**src/rtl/serial_frame_rx.sv**
```systemverilog
// Framed serial receiver: start bit, WIDTH data bits MSB first, optional even parity, stop bit.
// Latency: word visible WIDTH+1+PARITY_EN edges after the start-bit edge; error pulses last one cycle.
// Backpressure: one-word holding register; a good frame arriving while it is full and not draining is dropped (overrun).
module serial_frame_rx #(
    parameter int WIDTH     = 4,
    parameter int PARITY_EN = 1
) (
    input  logic             clock,
    input  logic             clear,
    input  logic             in,
    output logic [WIDTH-1:0] out,
    output logic             out_valid,
    input  logic             out_ready,
    output logic             frame_err,
    output logic             parity_err,
    output logic             overrun
);

    localparam int CW = (WIDTH > 2) ? $clog2(WIDTH) : 1;

    typedef enum logic [1:0] {
        IDLE   = 2'd0,
        DATA   = 2'd1,
        PARITY = 2'd2,
        STOP   = 2'd3
    } state_t;

    state_t           state;
    logic [CW-1:0]    cnt;
    logic [WIDTH-1:0] shreg;
    logic             par;
    logic             parity_bad;
    logic             can_load;

    // Even parity over data plus parity bit must be zero; ignored when no parity bit is sent.
    assign parity_bad = (PARITY_EN != 0) && ((^shreg) ^ par);
    // Holding register accepts a new word if empty or being drained on this same edge.
    assign can_load   = !out_valid || out_ready;

    // Frame FSM, shift register, holding register and one-cycle error pulses.
    always_ff @(posedge clock or negedge clear) begin
        if (!clear) begin
            state      <= IDLE;
            cnt        <= '0;
            shreg      <= '0;
            par        <= 1'b0;
            out        <= '0;
            out_valid  <= 1'b0;
            frame_err  <= 1'b0;
            parity_err <= 1'b0;
            overrun    <= 1'b0;
        end else begin
            frame_err  <= 1'b0;
            parity_err <= 1'b0;
            overrun    <= 1'b0;
            if (out_ready) begin
                out_valid <= 1'b0;
            end
            case (state)
                IDLE: begin
                    if (in) begin
                        state <= DATA;
                        cnt   <= CW'(WIDTH - 1);
                        shreg <= '0;
                    end
                end
                DATA: begin
                    shreg <= {shreg[WIDTH-2:0], in};
                    if (cnt == '0) begin
                        state <= (PARITY_EN != 0) ? PARITY : STOP;
                    end else begin
                        cnt <= cnt - 1'b1;
                    end
                end
                PARITY: begin
                    par   <= in;
                    state <= STOP;
                end
                STOP: begin
                    // A start bit may follow immediately, so always return to IDLE.
                    state <= IDLE;
                    if (in) begin
                        frame_err <= 1'b1;
                    end else if (parity_bad) begin
                        parity_err <= 1'b1;
                    end else if (can_load) begin
                        out       <= shreg;
                        out_valid <= 1'b1;
                    end else begin
                        overrun <= 1'b1;
                    end
                end
                default: state <= IDLE;
            endcase
        end
    end

endmodule
```
**config.mk**
```make
export PLATFORM = asap7
export DESIGN_NAME = serial_frame_rx
export DESIGN_NICKNAME = d
export VERILOG_FILES = /design/src/rtl/serial_frame_rx.sv
export SDC_FILE = /design/constraint.sdc
export NUM_CORES = 1
export LEC_CHECK = 0
export BUFFER_PORTS_ARGS = -buffer_cell BUFx3_ASAP7_75t_R
export CORE_ASPECT_RATIO = 0.7
export CORE_MARGIN = 1.2
export CORE_UTILIZATION = 40
export CORNER = TC
export DETAILED_ROUTE_END_ITERATION = 10
export GPL_TIMING_DRIVEN = 1
export PLACE_DENSITY = 0.6
export SYNTH_ARGS = -nofsm -noshare
export SYNTH_HDL_FRONTEND = slang
export SYNTH_SLANG_ARGS = --single-unit
```
**constraint.sdc**
```tcl
# times in ps, capacitances in fF
create_clock -name clock -period 275 [get_ports clock]
set_input_delay 41.25 -clock clock [delete_from_list [all_inputs] [get_ports clock]]
set_output_delay 41.25 -clock clock [all_outputs]
set_load 5 [all_outputs]
```
; Word-level counts from Yosys, hierarchy flattened
; Index checks and enable logic that the tools add are counted.
; Widths: inputs -> output; s select.
[op_classes]
n_addsub = 1
eq_ne = 6
muxes = 22
n_bitwise = 3
reduce_logical = 10
[ops]
columns = cell, n
row1 = $mux 1, 14
row2 = $mux 2, 4
row3 = $pmux 2 s4, 1
row4 = $pmux 4 s2, 1
row5 = $ne 2x2->1 const B, 3
row6 = $eq 2x2->1 const B, 2
row7 = $logic_not 2->1, 2
row8 = $mux 4, 1
row9 = $pmux 2 s2, 1
row10 = $reduce_and 2->1, 2
row11 = $reduce_and 4->1, 1
row12 = $reduce_xor 4->1, 1
row13 = $reduce_and 3->1, 1
row14 = $eq 2x1->1 const B, 1
row15 = $not 1->1, 2
row16 = $reduce_bool 2->1, 1
row17 = $sub 2x1->2 const B, 1
row18 = $logic_not 1->1, 1
row19 = $logic_or 1x1->1, 1
row20 = $xor 1x1->1, 1
[word_totals]
ff_bits = 17
in_bits = 4
word_cells = 51

; Logic depth before layout (Yosys ltp)
[logic_depth]
ltp_word = 6
mapped_depth = 5
ltp_nobuf = 5

; Least setup slack after synthesis
; OpenSTA, ideal clock, no wires.
[synth_path]
path_kind = register to register
from = reg shreg[0]
to = reg out[0]
setup_ps = 23.5
arrival_ps = 213.3
setup_slack_ps = 38.2
path_stages_with_launch = 6
n_path_buf = 0
synth_period_minus_slack_ps = 236.8
cell_sequence = DFFASRHQNx1 -> XNOR2x1 -> XNOR2x1 -> XNOR2x2 -> AND3x1 -> AOI21x1
[synth_via]
elab_chain_cells = 4
[synth_lines]
columns = element, line
row1 = start: declaration, 30  ; logic [WIDTH-1:0] shreg;
row2 = start signal: assignment, 68  ; shreg <= {shreg[WIDTH-2:0], in};
row3 = $reduce_xor 4->1, 36  ; assign parity_bad = (PARITY_EN != 0) && ((^shreg) ^ par);
row4 = $xor 1x1->1, 36
row5 = $not 1->1 (no line), --
row6 = $reduce_and 4->1 (no line), --
row7 = end signal: assignment, 87  ; out <= shreg;
row8 = end: declaration, 11  ; output logic [WIDTH-1:0] out,
; Several ways; a longest one is shown, not always the timed one.
; A chain may end at the register's enable or synchronous reset.

; Worst setup path after layout
[layout_path]
from = reg par
to = reg out[0]
[layout_via]
elab_chain_cells = 3
[layout_lines]
columns = element, line
row1 = start: declaration, 31  ; logic par;
row2 = start signal: assignment, 76  ; par <= in;
row3 = $xor 1x1->1, 36
row4 = $not 1->1 (no line), --
row5 = $reduce_and 4->1 (no line), --
; No other way between the ends.

==> impl_metrics.json <==
{
  "status": "completed",
  "worst_setup_path_end_kind": "register",
  "rows": 16,
  "min_period_over_period_pct": 84.1,
  "crit_family": "XOR/XNOR gates",
  "maxCapViolCount": 0,
  "setup_tns_ps": 0,
  "core_um2": 27.5,
  "die_height_um": 6.90,
  "m4_usage_pct": 2.03,
  "finalNetCount": 111,
  "finalWorstPathRequiredPeriod_ps": 231,
  "r2r_cells": 5,
  "holdWs_ps": 7.83,
  "grt_pass1_vias": 632,
  "vias": 726,
  "synth_seq_area_share_pct": 55.8,
  "ant_nets": 0,
  "worst_slew_pin_slew_ps": 76.4,
  "rsz0062_at_grt": "no",
  "synthAdderAreaFrac_pct": 0,
  "clk_latency_ps": 44,
  "cp_slowest_cell": "DFFASRHQNx1",
  "design_area_um2": 14.6,
  "drtPass1Iterations": 2,
  "post_dp_cell_area_um2": 14.2,
  "p_per_area_nw_per_um2": 24200,
  "relSlewSlack_pct": 76.1,
  "r2r_slack_ps": 44,
  "n_antenna_cell": 0,
  "syn2layout_area_growth_pct": 26.5,
  "skew_ps": 4.02,
  "portBuffers": 11,
  "r2r-end": "out[0]",
  "synth_simple_gate_area_share_pct": 14.9,
  "dieArea_um2": 60.8,
  "vias_per_cell": 5.26,
  "max_freq_ghz": 4.32,
  "htreeDepth": 1,
  "cts_tree": "built",
  "cts_setup_buffers": 0,
  "max_stage_delay_ps": 71,
  "clock_sinks": 17,
  "drt-total-wl_um": 172,
  "power_leakage_uw": 0.00914,
  "worst-setup-path-type": "register to register",
  "yosys.area_share.xor_xnor_pct": 5.81,
  "ys_warn_count": 1,
  "grt_max_degree": 18,
  "layout-drive-gt1-share_pct": 24.5,
  "final_core_util_pct": 53.1,
  "ir_worst_vdd_uv": 4960,
  "ys_ff_latch": 17,
  "fillers": 149,
  "path_buf_inv": 0,
  "start_util_pct": 41.9,
  "cp.required_ps": 301,
  "setup_violations": 0,
  "dpl_worst_slack_ps": 45.4,
  "netlist-cell-type-count": 19,
  "slew_violations": 0,
  "path_common_cell": "XNOR2x1",
  "drc": 0,
  "dr.first_iter.drc_count": 15,
  "avgSynthCellArea_um2": 0.158,
  "die_w_um": 8.82,
  "dp_hpwl_um": 137,
  "startpoint_type": "register",
  "crit_chain": "XNOR2x1 -> XNOR2x1 -> XNOR2x2 -> AND3x1 -> AOI21x1",
  "setup_ws_ps": 43.7,
  "final_hold_viol_count": 0,
  "wl_m4_um": 14,
  "io_pins": 12,
  "grt_busiest_layer": "M2",
  "crit_fanout": 8,
  "wl_per_cell_um": 1.25,
  "grt_pass1_wl_um": 292,
  "cp.arrival_ps": 257,
  "r2r_start": "par",
  "grt-ovfl-total": 0,
  "grt_usage_pct": 3.81,
  "synth_comb_area_leader": "compound AO/OA/AOI/OAI gates",
  "ctsRootBufferMaster": "BUFx2",
  "use_m3_pct": 5.67,
  "place_congestion": 0.502,
  "synth.cell_area_um2": 11.5,
  "wl_m2_um": 80,
  "clk_path_buf_depth": 2,
  "cts_buffers": 3,
  "route.m3.wl_um": 70,
  "ctsResizeCount": 0,
  "synth_compound_area_share_pct": 17.6,
  "path_clk_slew_ps": 29,
  "worst_hold_path_type": "input port to async pin",
  "synth_cells": 73,
  "grt_util_m2_pct": 9.67
}
[cell families after synthesis]
family	after synthesis
compound gates	18
xor+xnor	4
buf+inv	14
flops	17
other cells	1
simple gates	19
[power breakdown]
| group | switching [uW] | total, uW | internal (uW) |
|---|---|---|---|
| logic | 105 | 185 | 80.3 |
| clock network | 21.4 | 36.3 | 14.8 |
| registers | 26.6 | 132 | 106 |
| total | 153 | 354 | 201 |
[per-layer routing]
layer  up-vias  share of wire (%)
M1         281                  -
M2         409                 47
M3          31                 41
M4           5                8.1
M5           0                3.5
M6           0                  0
M7           -                  0
[cells in the final DEF, fill, tap and decap left out]
master	instances
TIEHIx1	17
BUFx3	13
AO22x1	1
OAI21x1	1
NAND2x2	1
DFFASRHQNx1	17
AND3x1	9
AND2x2	2
OR3x1	1
BUFx2	5
NOR2x1	4
OAI22x1	4
OR2x2	1
AOI21x1	4
XNOR2x2	2
NAND2x1	1
AO21x1	6
OA21x2	2
XNOR2x1	2
INVx1	13
[synth_stat cells]
| library cell | instances | share of area (%) |
|---|---|---|
| OA21x2 | 2 | 1.8 |
| OAI22x1 | 4 | 5.1 |
| XNOR2x1 | 2 | 3.0 |
| DFFASRHQNx1 | 17 | 56 |
| AND2x2 | 2 | 1.5 |
| NAND2x1 | 1 | 0.76 |
| AO22x1 | 1 | 1.1 |
| BUFx2 | 1 | 0.63 |
| NAND2x2 | 1 | 1.3 |
| NOR2x1 | 4 | 3.0 |
| TIEHIx1 | 1 | 0.38 |
| INVx1 | 13 | 4.9 |
| XNOR2x2 | 2 | 2.8 |
| AO21x1 | 6 | 4.5 |
| OR2x2 | 1 | 0.76 |
| OAI21x1 | 1 | 1.0 |
| AND3x1 | 9 | 6.8 |
| AOI21x1 | 4 | 4.0 |
| OR3x1 | 1 | 0.76 |
[registers in the layout, indices dropped and copies added, names as in the netlist]
name / count
shreg: 4
out_valid: 1
state: 2
parity_err: 1
par: 1
cnt: 2
overrun: 1
out: 4
frame_err: 1
[final cells by class]
cell class / count / area [um2] / share of cell area, %
tap: 32 / 0.933 / 6.39
tie: 17 / 0.744 / 5.09
sequential: 17 / 6.44 / 44.1
clock buffer: 4 / 0.292 / 2.00
inverter: 13 / 0.569 / 3.89
multi-input combinational: 41 / 4.42 / 30.2
timing repair buffer: 14 / 1.21 / 8.28
[per-stage QoR]
stage          cells  power (uW)
2_1_floorplan     89         285
3_3_place_gp     133         319
3_5_place_dp     133         320
4_1_cts          138         355
5_1_grt          138         369
6_report         138         354
[what timing repair did]
item,4_1_cts,5_1_grt
hold endpoints to repair,17,0
hold buffers,1,0
setup endpoints to repair,0,0
[how the worst max path moves through the flow]
stage / end / cells past startpoint / start
floorplan: out[0] / 5 / shreg[0]
global placement: out[0] / 5 / par
detailed placement: out[0] / 5 / par
CTS: out[0] / 5 / par
global route: out[0] / 5 / par
finish: out[0] / 5 / par
Note: power is estimated with default switching activity, not from simulation.
